==> src/rtl/key_pkg.sv <==
// Shared types and defaults for the key event scanner.
package key_pkg;

  localparam int KEYS_DEF  = 61;
  localparam int KEY_IDX_W = $clog2(KEYS_DEF);

  typedef struct packed {
    logic [KEY_IDX_W-1:0] key;
    logic                 press;
  } key_evt_t;

  typedef enum logic {
    SCAN = 1'b0,
    HOLD = 1'b1
  } scan_state_e;

endpackage

==> src/rtl/key_evt_fifo.sv <==
// Synchronous count-based event FIFO with registered head outputs (valid/data).
module key_evt_fifo #(
  parameter int DEPTH = 8,
  parameter int W     = 7
) (
  input  logic                     clk_i,
  input  logic                     rst_ni,
  input  logic                     push_i,
  input  logic [W-1:0]             data_i,
  input  logic                     ready_i,
  output logic                     valid_o,
  output logic [W-1:0]             data_o,
  output logic [$clog2(DEPTH):0]   count_o
);

  localparam int AW = $clog2(DEPTH);
  localparam int CW = AW + 1;

  logic [W-1:0]  mem [DEPTH];
  logic [AW-1:0] wr_q, rd_q, rd_n;
  logic [CW-1:0] cnt_q, cnt_n;
  logic [W-1:0]  head_n;
  logic          pop, push_ok;

  // Full is judged on the count at the start of the cycle, before any pop.
  assign push_ok = push_i & (cnt_q != CW'(DEPTH));
  assign pop     = valid_o & ready_i;

  always_comb begin
    rd_n  = rd_q + AW'(pop);
    cnt_n = cnt_q + CW'(push_ok) - CW'(pop);
    // A push landing on the new head slot bypasses the array.
    head_n = (push_ok && (rd_n == wr_q)) ? data_i : mem[rd_n];
  end

  always_ff @(posedge clk_i) begin
    if (push_ok) mem[wr_q] <= data_i;
  end

  always_ff @(posedge clk_i) begin
    if (!rst_ni) begin
      wr_q    <= '0;
      rd_q    <= '0;
      cnt_q   <= '0;
      valid_o <= 1'b0;
      data_o  <= '0;
    end else begin
      wr_q    <= wr_q + AW'(push_ok);
      rd_q    <= rd_n;
      cnt_q   <= cnt_n;
      valid_o <= (cnt_n != '0);
      data_o  <= head_n;
    end
  end

  assign count_o = cnt_q;

endmodule

==> src/rtl/key_event_scanner.sv <==
// Round-robin key change scanner feeding an event FIFO.
// Define KEY_EVT_LEVEL_EN to expose the FIFO occupancy on evt_level_o.
module key_event_scanner
  import key_pkg::*;
#(
  parameter int KEYS       = KEYS_DEF,
  parameter int FIFO_DEPTH = 8
) (
  input  logic                    clk_i,
  input  logic                    rst_ni,
  input  logic                    scan_en_i,
  input  logic [KEYS-1:0]         keys_i,
  output logic                    evt_valid_o,
  input  logic                    evt_ready_i,
  output logic [$clog2(KEYS)-1:0] evt_key_o,
  output logic                    evt_press_o,
  output logic                    scan_wrap_o
`ifdef KEY_EVT_LEVEL_EN
  ,output logic [$clog2(FIFO_DEPTH):0] evt_level_o
`endif
);

  localparam int IW = $clog2(KEYS);
  localparam int CW = $clog2(FIFO_DEPTH) + 1;
  localparam logic [IW-1:0] LAST = IW'(KEYS - 1);

  scan_state_e   state_q, state_n;
  logic [IW-1:0] idx_q, idx_n;
  logic [KEYS-1:0] prev_q;
  logic          wrap_q;
  logic          cur, chg, adv, push, full;
  logic [CW-1:0] fifo_cnt;
  logic [IW:0]   fifo_head;

  assign full = (fifo_cnt == CW'(FIFO_DEPTH));

  always_comb begin
    state_n = state_q;
    adv     = 1'b0;
    push    = 1'b0;
    cur     = keys_i[idx_q];
    chg     = cur ^ prev_q[idx_q];
    unique case (state_q)
      SCAN: if (scan_en_i) begin
        if (!chg) adv = 1'b1;
        else if (!full) begin
          push = 1'b1;
          adv  = 1'b1;
        end else state_n = HOLD;
      end
      // Return without advancing so the key is sampled again.
      HOLD: if (scan_en_i && !full) state_n = SCAN;
      default: state_n = SCAN;
    endcase
    idx_n = adv ? ((idx_q == LAST) ? '0 : idx_q + 1'b1) : idx_q;
  end

  always_ff @(posedge clk_i) begin
    if (!rst_ni) begin
      state_q <= SCAN;
      idx_q   <= '0;
      prev_q  <= '0;
      wrap_q  <= 1'b0;
    end else begin
      state_q <= state_n;
      idx_q   <= idx_n;
      wrap_q  <= adv && (idx_q == LAST);
      if (push) prev_q[idx_q] <= cur;
    end
  end

  key_evt_fifo #(.DEPTH(FIFO_DEPTH), .W(IW + 1)) u_fifo (
    .clk_i   (clk_i),
    .rst_ni  (rst_ni),
    .push_i  (push),
    .data_i  ({idx_q, cur}),
    .ready_i (evt_ready_i),
    .valid_o (evt_valid_o),
    .data_o  (fifo_head),
    .count_o (fifo_cnt)
  );

  assign evt_key_o   = fifo_head[IW:1];
  assign evt_press_o = fifo_head[0];
  assign scan_wrap_o = wrap_q;
`ifdef KEY_EVT_LEVEL_EN
  assign evt_level_o = fifo_cnt;
`endif

endmodule

==> config.mk <==
export PLATFORM = ihp-sg13g2
export DESIGN_NAME = key_event_scanner
export DESIGN_NICKNAME = d
export VERILOG_FILES = /design/src/rtl/key_pkg.sv /design/src/rtl/key_evt_fifo.sv /design/src/rtl/key_event_scanner.sv
export SDC_FILE = /design/constraint.sdc
export NUM_CORES = 1
export LEC_CHECK = 0
export CELL_PAD_IN_SITES_DETAIL_PLACEMENT = 2
export CELL_PAD_IN_SITES_GLOBAL_PLACEMENT = 2
export CORE_MARGIN = 20
export CORE_UTILIZATION = 39
export CTS_BUF_LIST = sg13g2_buf_16
export DETAILED_ROUTE_END_ITERATION = 8
export DONT_BUFFER_PORTS = 1
export PLACE_DENSITY_LB_ADDON = 0.1
export SETUP_SLACK_MARGIN = 0.1
export SYNTH_ARGS = -nofsm -noshare
export SYNTH_HDL_FRONTEND = slang
export SYNTH_HIERARCHICAL = 1
export SYNTH_SLANG_ARGS = --single-unit
==> constraint.sdc <==
create_clock -name clk_i -period 2.1 [get_ports clk_i]
set_input_delay 0.315 -clock clk_i [delete_from_list [all_inputs] [get_ports clk_i]]
set_output_delay 0.315 -clock clk_i [all_outputs]
set_load 0.01 [all_outputs]
* Yosys cells after proc, flatten, opt, wreduce, memory -nomap -nowiden
Memory sizes are Yosys's and may differ from the RTL's. A register that Yosys moved wholly into a read port is not among the register bits.
Index checks and enable logic that the tools add are counted.
** Word-level totals
- Input bits :: 65
- Memories kept :: 1
- Output and inout port bits :: 9
- Bits in registers :: 80
- Bits in writable memories :: 56
- Logic and storage cells :: 51
** Memory list
- u_fifo.mem :: depth 8, width 7, read ports 1, clocked after memory_dff 1, write ports 1, line key_evt_fifo.sv:19 : logic [W-1:0] mem [DEPTH];
** Operators by class
- $lt $le $gt $ge :: 2
- Bitwise gates (word level) :: 4
- Eq/ne operators :: 3
- Reduce and logical (&&, ||, !) cells :: 6
- $add $sub $neg :: 5
- Muxes and demuxes :: 22
** Operator list (count)
- bitwise mux 61 bit :: 1
- two-way mux 1 bit :: 16
- binary-select mux 1 bit (select 6 bit) :: 2
- < comparator 6 x 7 -> 1 bit (second input constant) :: 1
- adder 3 x 1 -> 3 bit :: 2
- adder 6 x 1 -> 6 bit (second input constant) :: 1
- demux 1 bit (select 6 bit) :: 1
- equality test 6 bit (second input constant) :: 1
- greater-or-equal comparator 6 x 1 -> 1 bit (second input constant) :: 1
- two-way mux 6 bit :: 1
- adder 4 x 1 -> 4 bit :: 1
- equality test 4 bit (second input constant) :: 1
- != test 4 bit (second input constant) :: 1
- nonzero test 4 bit :: 1
- subtractor 4 x 1 -> 4 bit :: 1
- logical AND 1 bit :: 3
- bitwise AND 1 bit :: 2
- logical NOT 1 bit :: 2
- case mux 1 bit (2 select lines) :: 1
- inverter 1 bit :: 1
- bitwise XOR 1 bit :: 1

* Logic depth before layout (Yosys ltp)
Gate-level depths: netlist of run 1.
- Word-level depth :: 10
- Gate-level depth with buffers :: 17
- Gate-level depth less buffers :: 12

* Modules after synthesis
The synthesis of run 1 kept the hierarchy.
** Modules (own cells, without submodules)
- key_event_scanner :: cells each 618, times used 1, seq. area each 3380.2 µm², area an instance 9323.7 µm²
- key_evt_fifo :: cells each 382, times used 1, seq. area each 3625.2 µm², area an instance 7102.8 µm²

* Worst setup path after synthesis of run 1
No wires, ideal clock.
- Path type :: flip-flop to flip-flop
- Start point :: register idx_q[1]
- End point :: memory u_fifo.mem[3][0]
- Clock period less this slack :: 2268 ps
- Required time :: 1982 ps
- Library setup time :: 118 ps
- Stages on the path, launching flop included :: 17
- Data arrival time :: 2151 ps
- Slack :: -168 ps
- Path buffers :: 5
- Cell sequence :: dfrbpq_1 buf_8 buf_16 mux4_1 mux2_1 a221oi_1 nand4_1 buf_2 xor2_1 and2_1 o21ai_1 buf_2 nor2_2 nand2_1 or2_1 buf_2 mux2_1
** Between the ends
- Longest elaborated chain between the ends :: 9
- Elaborated cells between the ends (all ways) :: 11
- Those cells by class :: mux: 9; bitwise: 2
** Ends and longest elaborated chain
- from (decl) :: line key_event_scanner.sv:28 : logic [IW-1:0] idx_q, idx_n;
- from (signal assigned) :: line key_event_scanner.sv:66 : idx_q <= idx_n;
- binary-select mux 1 bit (select 6 bit) (on tied branches) :: line key_event_scanner.sv:41, key_event_scanner.sv:42
- two-way mux 1 bit (on tied branches) :: line key_event_scanner.sv:41, key_event_scanner.sv:42
- bitwise XOR 1 bit * :: line key_event_scanner.sv:42 : chg = cur ^ prev_q[idx_q];
- two-way mux 1 bit * :: line key_event_scanner.sv:45 : if (!chg) adv = 1'b1;
- two-way mux 1 bit * :: line key_event_scanner.sv:44 : SCAN: if (scan_en_i) begin
- two-way mux 1 bit * :: line key_event_scanner.sv:43 : unique case (state_q)
- named net push :: line key_event_scanner.sv:31 : logic cur, chg, adv, push, full;
- bitwise AND 1 bit * :: line key_evt_fifo.sv:26 : assign push_ok = push_i & (cnt_q != CW'(DEPTH));
- two-way mux 1 bit * :: line key_evt_fifo.sv:37 : if (push_ok) mem[wr_q] <= data_i;
- two-way mux 1 bit (implied by the code) * :: line key_evt_fifo.sv:37
- to (decl) :: line key_evt_fifo.sv:19
The timed path passes the listed nets; every way through them passes the cells marked *. The select of a mux whose other input is x is not followed.

* Worst setup path in the final report of run 1
- Start point :: register idx_q[1]
- End point :: memory u_fifo.mem[7][4]
The elaborated chain is that of the path after synthesis.

==> impl_results.md, run 1 <==
* Min cycle time layout at 2490 ps
* Starting DRT DRC Count at 518
* I/O Buffers at 0
* Crit path max fanout at 7
* Root Driver: buf_16
* Fillers at 2443
* Pleak at 1345 nW
* Largest area contributor in the netlist: dfrbpq_1
* Vias at 8644
* Final WS setup at -390.3 ps
* Slew @ Worst Pin at 376.8 ps
* Final setup fails at 95
* Yosys reg bits at 143
* Synth area leaders: dfrbpq_1 (43%), mux2_1 (7.5%), o21ai_1 (6.9%)
* Max-fanout violation count at 1
* DRT Pass-1 Iters at 5
* Total gr overflow at 0
* Synth Instances at 1000
* Yosys warning count at 4
* Most used cell, CP: buf_8
* Max clock buf depth at 3
* Initial antenna violation count at 0
* CP max-delay cell: dfrbpq_2
* Netlist Area Pre-Place at 0.01643 sq mm
* Fin. Hold Viols at 0
* Post-route ant nets at 0
* Fmax at 401.6 MHz
* WP data arrival at 2650 ps
* RSZ-0062 raised after global routing: true
* Failing checks: max-fanout violations, negative setup slack
* Largest net degree at the start of global routing at 32
* Residual DRC at 0
* Drt wl/cell at 36.55 um
* Final total power at 12.11 mW
* Crit path buf inv count at 5
* CTS Buf Count at 49
* Critical Path Source Type: register
* GP Congestion at 0.5015
* Top_reg_cell synth: dfrbpq_1
* First-pass GRT wire length at 70750 um
* DRT Wirelength at 48440 um
* Cell Count Post-Placement at 1223
* Seq/Total Area, Yosys at 42.65%
* GRT Total Usage at 10.23%
* CP top delay family: buffers and inverters
* N_taps at 0
* CP endpoint kind: register
* CP Cell Sequence: buf_2 -> buf_1 -> mux4_1 -> a221oi_1 -> a21o_1 -> nand4_1 -> buf_4 -> xor2_1 -> and2_2 -> o21ai_1 -> nor2_2 -> buf_8 -> nand3_1 -> buf_8 -> mux2_1
* Post-synth top area share at 42.65%
* Die Ht at 245.2 um
* Chip width at 245.2 um
* Clk slew on worst S/H paths at 20 ps
* Area Overhead vs Synth at 33.33%
* Max_cap viols at 0
* Slew headroom at 84.97%
* Setup WS pre-CTS at -293.6 ps
* Rows at 53
* Final Non-Filler Cells at 1325
* Mapped Avg Cell Area at 16.43 sq um
* Initial core utilization at 40.01%
* Max-slew violations at 0
* Max incr delay on CP at 240 ps
* # IOs at 74
* Hold WC Path Type: input port to register
* Die area at 0.06014 sq mm
* Core Footprint at 0.04106 sq mm
* Final Cycle Share at 118.6%
* Setup_tns at -23510 ps
* Vias in the first global route at 9096
* CP required at 2260 ps
* Most common cell in the synthesized netlist: dfrbpq_1
* NumNets Final at 1377
* Status: finished, violations left
* Clock skew at 5.906 ps
* Clk sinks at 143
* HPWL after DPL at 33410 um
* Pwr Density at 552.8 mW/mm^2
* CTS tree: done
* Layout cell share with drive strength beyond 1 at 14.49%
* Synth top cells by count: dfrbpq_1 (143), o21ai_1 (125), nand2_1 (99)
* CTS Hold Buffers Added at 0
* Library cells used by synthesis at 38
* Worst setup path class: register to register
* Ant diodes at 0
* Via/cell ratio at 6.524
* Clk Latency, worst-skew pair at 290 ps
* H-tree depth at 5
* Max VDD drop at 9.473 mV
kinds of logic (layout without fill, tap and decap cells):
family,after synthesis,in the layout,synth area share (%)
buffers and inverters,136,320,7.566
muxes,90,90,12.61
other,2,143,0.08836
xor gates and xnor gates,15,15,1.325
AOI/OAI and AO/OA,259,259,16.43
and+or+nand+nor,355,355,19.33
DFF,143,143,42.65
path summary, 6_finish.rpt:
path / from / to / slack [ps] / cells after the start
worst min register to register: state_q$_SDFF_PN0_ / state_q$_SDFF_PN0_ / 280 / 2
worst min-delay path: rst_ni / u_fifo/rd_q[2]$_SDFF_PN0_ / 130 / 1
worst max register to register: idx_q[1]$_SDFFE_PN0P_ / u_fifo/mem[7][4]$_DFFE_PP_ / -390 / 15
worst max-delay path: idx_q[1]$_SDFFE_PN0P_ / u_fifo/mem[7][4]$_DFFE_PP_ / -390 / 15
final cells by class:
cell class | count | area, sq um | share of cell area [%]
timing repair buffer | 218 | 3032 | 13.84
tie | 143 | 1038 | 4.738
inverter | 38 | 212.3 | 0.9692
multi-input combinational | 719 | 8306 | 37.92
clock buffer | 49 | 2223 | 10.15
sequential | 143 | 7011 | 32.01
clock inverter | 15 | 81.65 | 0.3728
where the power goes:
group | total, mW | internal, mW | switching (mW)
combinational | 3.29 | 1.78 | 1.50
clock | 4.66 | 3.40 | 1.26
sequential | 4.16 | 4.01 | 0.149
per-stage QoR:
step	utilization, %	area [sq um]	hold WS (ps)
floorplan	-	17490	259.4
global placement	44.23	18160	274.1
detailed placement	44.23	18160	275.9
CTS	52.26	21460	119.8
global route	53.34	21900	104.0
finish	53.34	21900	126.7
worst register-to-register path, stage by stage, from the launching register on:
cell and delay [ps]:
dfrbpq_2 240, buf_2 130, buf_1 180, mux4_1 200, a221oi_1 170, a21o_1 150, nand4_1 120, buf_4 110
xor2_1 120, and2_2 150, o21ai_1 130, nor2_2 140, buf_8 110, nand3_1 130, buf_8 140, mux2_1 140
cell usage in the layout, fill, tap and decap left out, drive strengths merged:
master  count
xnor2       9
nand2     100
nand3b     15
mux4       22
a22oi      26
mux2       68
dfrbpq    143
or4         2
and3       19
nor3       23
o21ai     125
buf       267
nor2       41
nor4        4
a21o        1
nor2b      24
and2       15
a221oi     54
nand2b     49
xor2        6
inv        53
nand4      10
a21oi      53
or2         2
nand3      51
tiehi     143
flip-flops by register name, indices dropped and copies added, names as in the netlist:
name / cells
u_fifo/rd_q: 3
scan_wrap_o: 1
idx_q: 6
u_fifo/count_o: 4
u_fifo/valid_o: 1
u_fifo/wr_q: 3
u_fifo/data_o: 7
state_q: 1
prev_q: 61
u_fifo/mem: 56
what timing repair did:
action / 4_1_cts / 5_1_grt
pin swaps: 59 / 34
setup buffers: 23 / 15
resized for setup: 106 / 49
setup endpoints to repair: 135 / 139
endpoints found under the hold margin: 0 / 0
metal layers:
metal   track usage [%]  routed length (um)  vias to the layer above  part of all wire, %
Metal4           0.1081                1333                        2                  2.8
Metal2            28.46               28810                     4210                   59
Metal5                0                   2                        -               0.0041
Metal1                -                   -                     4229                    -
Metal3            14.00               18290                      203                   38
Note: power is estimated with default switching activity, not from simulation.
==> run 2: changes to the inputs <==
==> constraint.sdc (replaced) <==
create_clock -name clk_i -period 2.1 [get_ports clk_i]
set_input_delay 0.42 -clock clk_i [delete_from_list [all_inputs] [get_ports clk_i]]
set_output_delay 0.42 -clock clk_i [all_outputs]
set_load 0.01 [all_outputs]
==> run 2 against run 1 <==
Compared with the run above:
- the flow still finishes with violations (max-fanout violations, negative setup slack)
- flip-flop and latch count unchanged
- worst hold slack better by 97 ps
- via count down 2.3%
- sequential power about the same
- wire length fell by 4.8%
- combinational power decreased by 7.0%
- critical path type unchanged
- critical endpoint is now u_fifo/data_o[3]$_SDFF_PN0_
- largest cell class unchanged
- highest routed layer is now Metal4
==> impl_results.md, run 2 (synthesis gave the netlist of run 1 again) <==
* Post-route ant nets at 0 (unchanged)
* WP data arrival at 2600 ps (-50 ps)
* Reg2reg path depth at 17 (+2)
* Fmax at 410.0 MHz (+2.1%)
* Crit path buf inv count at 6 (+1)
* Final Cycle Share at 116.1% (-2.4 points)
* DRT Pass-1 Iters at 5 (unchanged)
* Core Footprint at 0.04106 sq mm (unchanged)
* CP endpoint kind: register
* Hold Path Depth at 1 (unchanged)
* # IOs at 74 (unchanged)
* Layout cell share with drive strength beyond 1 at 13.74% (-0.75 points)
* Critical Path Source Type: register
* Hold WC Path Type: input port to register
* Biggest register: prev_q
* DRT Wirelength at 46090 um (-4.8%)
* Residual DRC at 0 (unchanged)
* Clk slew on worst S/H paths at 20 ps (about the same)
* Chip width at 245.2 um (unchanged)
* GRT Total Usage at 9.941% (-0.29 points)
* RSZ-0062 raised after global routing: true
* Setup_tns at -20300 ps (+3207 ps)
* First-pass GRT wire length at 69000 um (-2.5%)
* Top Registers: prev_q: 61 flops, u_fifo/mem: 56 flops, u_fifo/data_o: 7 flops
* Slew headroom at 81.86% (-3.1 points)
* Pwr Density at 549.1 mW/mm^2 (-0.67%)
* Min cycle time layout at 2439 ps (-51.16 ps)
* Commonest non-fill, non-tap cell in the layout: tiehi
* CP top delay family: compound AO/OA/AOI/OAI gates
* H-tree depth at 5 (unchanged)
* Root Driver: buf_16
* Max reg flops at 61 (unchanged)
* Initial antenna violation count at 0 (unchanged)
* Status: finished, violations left
* GP Congestion at 0.5056 (+0.82%)
* Reg area at 0.007009 sq mm (about the same)
* Failing checks: max-fanout violations, negative setup slack
* N_taps at 0 (unchanged)
* Crit path max fanout at 7 (unchanged)
* Max VDD drop at 12.40 mV (+31%)
* Area Overhead vs Synth at 31.42%
* Worst setup path class: register to register
* Fin. Hold Viols at 0 (unchanged)
* Clk Latency, worst-skew pair at 290 ps (about the same)
* NumNets Final at 1377 (unchanged)
* Largest net degree at the start of global routing at 32 (unchanged)
* Max-fanout violation count at 1 (unchanged)
* Rows at 53 (unchanged)
* Max incr delay on CP at 280 ps (+40 ps)
* CP Cell Sequence: buf_1 -> buf_2 -> nor2b_2 -> buf_8 -> a221oi_1 -> o21ai_1 -> a22oi_1 -> nand4_1 -> xor2_1 -> and2_2 -> o21ai_1 -> buf_4 -> buf_8 -> or4_1 -> buf_8 -> o21ai_1 -> nor2_1
* HPWL after DPL at 33100 um (-0.91%)
* Footprint of the multi-input gates at 0.008230 sq mm (-0.92%)
* Max_cap viols at 0 (unchanged)
* Final setup fails at 96 (+1.1%)
* CTS Buf Count at 49 (unchanged)
* CP required at 2260 ps (about the same)
* CTS tree: done
* Design area at 0.02159 sq mm (-1.4%)
* Max-slew violations at 0 (unchanged)
* Drt wl/cell at 34.78 um (-4.8%)
* Max clock buf depth at 3 (unchanged)
* Vias at 8441 (-2.3%)
* Logic depth of the worst path, buffers included at 17 (+2)
* Most frequent cells in the layout: tiehi (143), dfrbpq_1 (141), o21ai_1 (125)
* CP max-delay cell: a221oi_1
* I/O Buffers at 0 (unchanged)
* Die Ht at 245.2 um (unchanged)
* Slew @ Worst Pin at 454.8 ps (+77.98 ps)
* Cell Area, Placed at 0.01824 sq mm (+0.42%)
* Via/cell ratio at 6.371 (-2.3%)
* Final WS setup at -339.1 ps (+51.16 ps)
* Clock skew at 4.941 ps (-0.9641 ps)
* Total gr overflow at 0 (unchanged)
* Vias in the first global route at 9018 (-0.86%)
* Initial core utilization at 40.01% (unchanged)
* Clk sinks at 143 (unchanged)
* Starting DRT DRC Count at 396 (-24%)
* Pleak at 1357 nW (+0.95%)
* Die area at 0.06014 sq mm (unchanged)
* Ant diodes at 0 (unchanged)
* Fillers at 2486 (+1.8%)
==> run 2: changes by cell type in the layout (fill, tap and decap cells not counted), moves of 2 or more <==
cell     before  now
buf_4        10   21
buf_16       67   59
nor3_1       12   20
nor2b_2       4    2
nor2_1       31   36
nor2_2       10    5
nor2b_1      20   22
buf_1       121  118
nor3_2       11    3
==> run 2: worst paths after layout <==
kind                         start                           to  slack, ps
max reg2reg  idx_q[2]$_SDFFE_PN0P_  u_fifo/data_o[3]$_SDFF_PN0_       -340
min reg2reg     state_q$_SDFF_PN0_           state_q$_SDFF_PN0_        300
max          idx_q[2]$_SDFFE_PN0P_  u_fifo/data_o[3]$_SDFF_PN0_       -340
min                         rst_ni    u_fifo/rd_q[0]$_SDFF_PN0_        220
==> run 2: through the flow <==
step / worst slack, ps / total power [mW] / instances / hold slack [ps] / util (%)
2_1_floorplan: -106.2 / 5.754 / 1141 / 259.4 / -
6_report: -339.1 / 11.85 / 1325 / 223.8 / 52.58
3_5_place_dp: -433.3 / 6.540 / 1232 / 298.5 / 44.41
4_1_cts: -252.1 / 11.63 / 1316 / 213.7 / 51.81
5_1_grt: -457.3 / 12.27 / 1325 / 220.8 / 52.58
3_3_place_gp: -390.9 / 6.495 / 1232 / 273.4 / 44.41
==> run 2: repair_timing <==
action / CTS / global route
hold buffers: 0 / 0
resized for setup: 91 / 31
pin swaps: 11 / 50
setup buffers: 20 / 9
endpoints found under the setup margin: 139 / 140
==> run 2: where the power goes <==
| group | internal, mW | switching, mW | total (mW) |
|---|---|---|---|
| clock | 3.40 | 1.25 | 4.65 |
| sequential | 4.01 | 0.131 | 4.14 |
| combinational | 1.60 | 1.47 | 3.06 |
==> run 2: final cells by class <==
cell class	count	share of cell area [%]
Clock buffer	49	10.30
Clock inverter	15	0.3782
Inverter	38	1.000
Multi-Input combinational cell	719	38.12
Sequential cell	143	32.46
Tie cell	143	4.807
Timing Repair Buffer	218	12.93
==> run 2: layer usage <==
| metal | up-vias | routed length (um) | GRT usage, % |
|---|---|---|---|
| Metal3 | 124 | 17620 | 13.83 |
| Metal1 | 4231 | - | - |
| Metal4 | 0 | 1018 | 0.3749 |
| Metal5 | - | 0 | 0 |
| Metal2 | 4086 | 27450 | 27.10 |
==> run 2: worst reg2reg max path: stages, from the launching register on <==
cell,delay [ps]
dfrbpq_2,210
buf_1,80
buf_2,80
nor2b_2,90
buf_8,90
a221oi_1,280
o21ai_1,140
a22oi_1,120
nand4_1,200
xor2_1,140
and2_2,140
o21ai_1,110
buf_4,130
buf_8,80
or4_1,190
buf_8,110
o21ai_1,100
nor2_1,50
==> run 3: changes to the inputs <==
==> constraint.sdc (replaced) <==
create_clock -name clk_i -period 2.1 [get_ports clk_i]
set_input_delay 0.21 -clock clk_i [delete_from_list [all_inputs] [get_ports clk_i]]
set_output_delay 0.21 -clock clk_i [all_outputs]
set_load 0.01 [all_outputs]
==> run 3 against run 2 <==
Compared with the run above:
- the run still ends with max-fanout violations, negative setup slack unresolved
- sequential power about the same
- global-route usage increased by 0.15 points
- utilization decreased by 0.27 points
- critical path type unchanged
- largest cell class unchanged
- highest routed layer is now Metal5
==> impl_results.md, run 3 (synthesis gave the netlist of run 1 again) <==
* Min Hold Slack at 16.13 ps (-207.7 ps)
* CTS Buf Count at 49 (unchanged)
* Commonest non-fill, non-tap cell in the layout: tiehi
* NumNets Final at 1362 (-1.1%)
* Top Registers: prev_q: 61 flops, u_fifo/mem: 56 flops, u_fifo/data_o: 7 flops
* H-tree depth at 5 (unchanged)
* Slew headroom at 85.52% (+3.7 points)
* Reg area at 0.007009 sq mm (unchanged)
* Metal4 routed WL at 1577 um (+55%)
* Cell Area, Placed at 0.01815 sq mm (-0.50%)
* Final setup fails at 118 (+23%)
* Worst setup path class: register to register
* Clock skew at 13.34 ps (+8.395 ps)
* Clk sinks at 143 (unchanged)
* GP Congestion at 0.5057 (about the same)
* Total gr overflow at 0 (unchanged)
* Drt wl/cell at 35.11 um (+0.96%)
* Max_cap viols at 0 (unchanged)
* HPWL after DPL at 33350 um (+0.74%)
* Fillers at 2518 (+1.3%)
* Initial core utilization at 40.01% (unchanged)
* WL Metal3 at 18100 um (+2.7%)
* DRT Metal2 WL at 26290 um (-4.2%)
* Initial antenna violation count at 0 (unchanged)
* WP data arrival at 2610 ps (about the same)
* Biggest register: prev_q
* Hold Crit Start: rst_ni
* Final WS setup at -340.6 ps (-1.547 ps)
* Failing checks: max-fanout violations, negative setup slack
* Clk slew on worst S/H paths at 20 ps (about the same)
* Crit path max fanout at 8 (+1)
* CP max-delay cell: dfrbpq_2
* Layout cell share with drive strength beyond 1 at 13.28% (-0.45 points)
* Max clock buf depth at 3 (unchanged)
* CP required at 2270 ps (about the same)
* Final Cycle Share at 116.2% (about the same)
* # IOs at 74 (unchanged)
* Switching Share at 24.09% (+0.055 points)
* R2r setup slk at -340 ps (about the same)
* DRT Wirelength at 46000 um (-0.19%)
* Slew @ Worst Pin at 363.1 ps (-91.70 ps)
* Clock power frac at 39.5% (+0.3 points)
* Design area at 0.02148 sq mm (-0.51%)
* Cell Count Post-Placement at 1221 (-0.89%)
* Reg2reg path depth at 14 (-3)
* Clk Latency, worst-skew pair at 290 ps (about the same)
* Chip width at 245.2 um (unchanged)
* Fin. Hold Viols at 0 (unchanged)
* Max VDD drop at 14.71 mV (+19%)
* DRT Pass-1 Iters at 4 (-1)
* Max-fanout violation count at 1 (unchanged)
* Residual DRC at 0 (unchanged)
* Starting DRT DRC Count at 386 (-2.5%)
* Via/cell ratio at 6.463 (+1.5%)
* Footprint of the multi-input gates at 0.008286 sq mm (+0.68%)
* Worst reg2reg path startpoint: idx_q[1]$_SDFFE_PN0P_
* Vias at 8467 (+0.31%)
* Core Footprint at 0.04106 sq mm (unchanged)
* Switching power at 2.852 mW (about the same)
* CP endpoint kind: register
* Hold Path Depth at 1 (unchanged)
* Hold WC Path Type: input port to register
* Ant diodes at 0 (unchanged)
* Max reg flops at 61 (unchanged)
* Most frequent cells in the layout: tiehi (143), dfrbpq_1 (141), o21ai_1 (125)
* Die Ht at 245.2 um (unchanged)
* Rows at 53 (unchanged)
* Root Driver: buf_16
* N_taps at 0 (unchanged)
* Post-route ant nets at 0 (unchanged)
* Logic pwr share at 25.4% (-0.4 points)
* Max incr delay on CP at 250 ps (-30 ps)
* Area Overhead vs Synth at 30.75%
* Max-slew violations at 0 (unchanged)
* CP Cell Sequence: buf_8 -> buf_1 -> mux4_1 -> mux2_2 -> a221oi_1 -> nand4_1 -> xor2_1 -> and2_2 -> o21ai_1 -> nor2_2 -> nand2_2 -> or2_1 -> buf_8 -> mux2_1
* I/O Buffers at 0 (unchanged)
* Vias in the first global route at 9076 (+0.64%)
* Min cycle time layout at 2441 ps (+1.547 ps)
* Pwr Density at 551.0 mW/mm^2 (+0.35%)
* Most used cell, CP: buf_8
* Flop pwr share at 35.1% (+0.2 points)
* Largest net degree at the start of global routing at 32 (unchanged)
* Critical Path Source Type: register
* RSZ-0062 raised after global routing: true
* Die area at 0.06014 sq mm (unchanged)
* CTS tree: done
* GRT Total Usage at 10.09% (+0.15 points)
* Fmax at 409.7 MHz (about the same)
* Pleak at 1352 nW (-0.39%)
* Status: finished, violations left
* RR Endpoint: u_fifo/mem[3][5]$_DFFE_PP_
* P_int at 8.982 mW (-0.23%)
* Hold Path Sink: u_fifo/rd_q[0]$_SDFF_PN0_
* First-pass GRT wire length at 69800 um (+1.2%)
* Final Non-Filler Cells at 1310 (-1.1%)
## run 3: layer usage
metal / share of wire (%) / GRT usage, % / vias to the layer above
Metal5: 0.080 / 0 / -
Metal2: 57 / 27.06 / 4096
Metal1: - / - / 4202
Metal4: 3.4 / 0.5190 / 5
Metal3: 39 / 14.28 / 164
## run 3: power groups by stage
stage	logic, mW	registers [mW]	clock network [mW]
floorplan	1.64	4.12	0
global placement	2.26	4.19	0
detailed placement	2.31	4.19	0
CTS	2.87	4.17	4.69
global route	3.21	4.18	4.84
finish	3.00	4.16	4.67
## run 3: worst max-delay path by stage
stage / from / end / slack [ps]
after floorplan: idx_q[1]$_SDFFE_PN0P_ / u_fifo/mem[3][0]$_DFFE_PP_ / -70
after global placement: idx_q[1]$_SDFFE_PN0P_ / u_fifo/mem[7][4]$_DFFE_PP_ / -170
after detailed placement: idx_q[1]$_SDFFE_PN0P_ / u_fifo/mem[7][6]$_DFFE_PP_ / -250
after CTS: idx_q[1]$_SDFFE_PN0P_ / u_fifo/mem[3][5]$_DFFE_PP_ / -230
after global routing: idx_q[1]$_SDFFE_PN0P_ / u_fifo/mem[3][5]$_DFFE_PP_ / -480
final: idx_q[1]$_SDFFE_PN0P_ / u_fifo/mem[3][5]$_DFFE_PP_ / -340
## run 3: cell type report
| class | instances | share of cell area [%] |
|---|---|---|
| timing repair buffer | 203 | 12.25 |
| tie | 143 | 4.832 |
| clock buffer | 49 | 10.35 |
| sequential | 143 | 32.63 |
| inverter | 38 | 0.9799 |
| multi-input combinational | 719 | 38.58 |
| clock inverter | 15 | 0.3801 |
## run 3: critical path: cells and delay by family, from the launching register on
| family | cells | cell delay [ps] |
|---|---|---|
| mux | 3 | 540 |
| simple gates | 5 | 720 |
| xor+xnor | 1 | 140 |
| flops | 1 | 250 |
| buf+inv | 3 | 350 |
| compound gates | 2 | 320 |
## run 3: repair_timing
action	4_1_cts	5_1_grt
setup endpoints to repair	132	139
gates resized for setup	95	21
setup buffers	18	7
pin swaps	30	22
hold buffers	0	0
## run 3: per-stage QoR
step	util [%]	worst slack (ps)	power (mW)	TNS, ps
finish	52.31	-340.6	11.84	-23050
detailed placement	44.19	-252.4	6.500	-18080
floorplan	-	-71.86	5.755	-1839
global placement	44.19	-174.3	6.447	-12030
global route	52.31	-477.1	12.23	-36560
CTS	51.84	-230.6	11.72	-11530
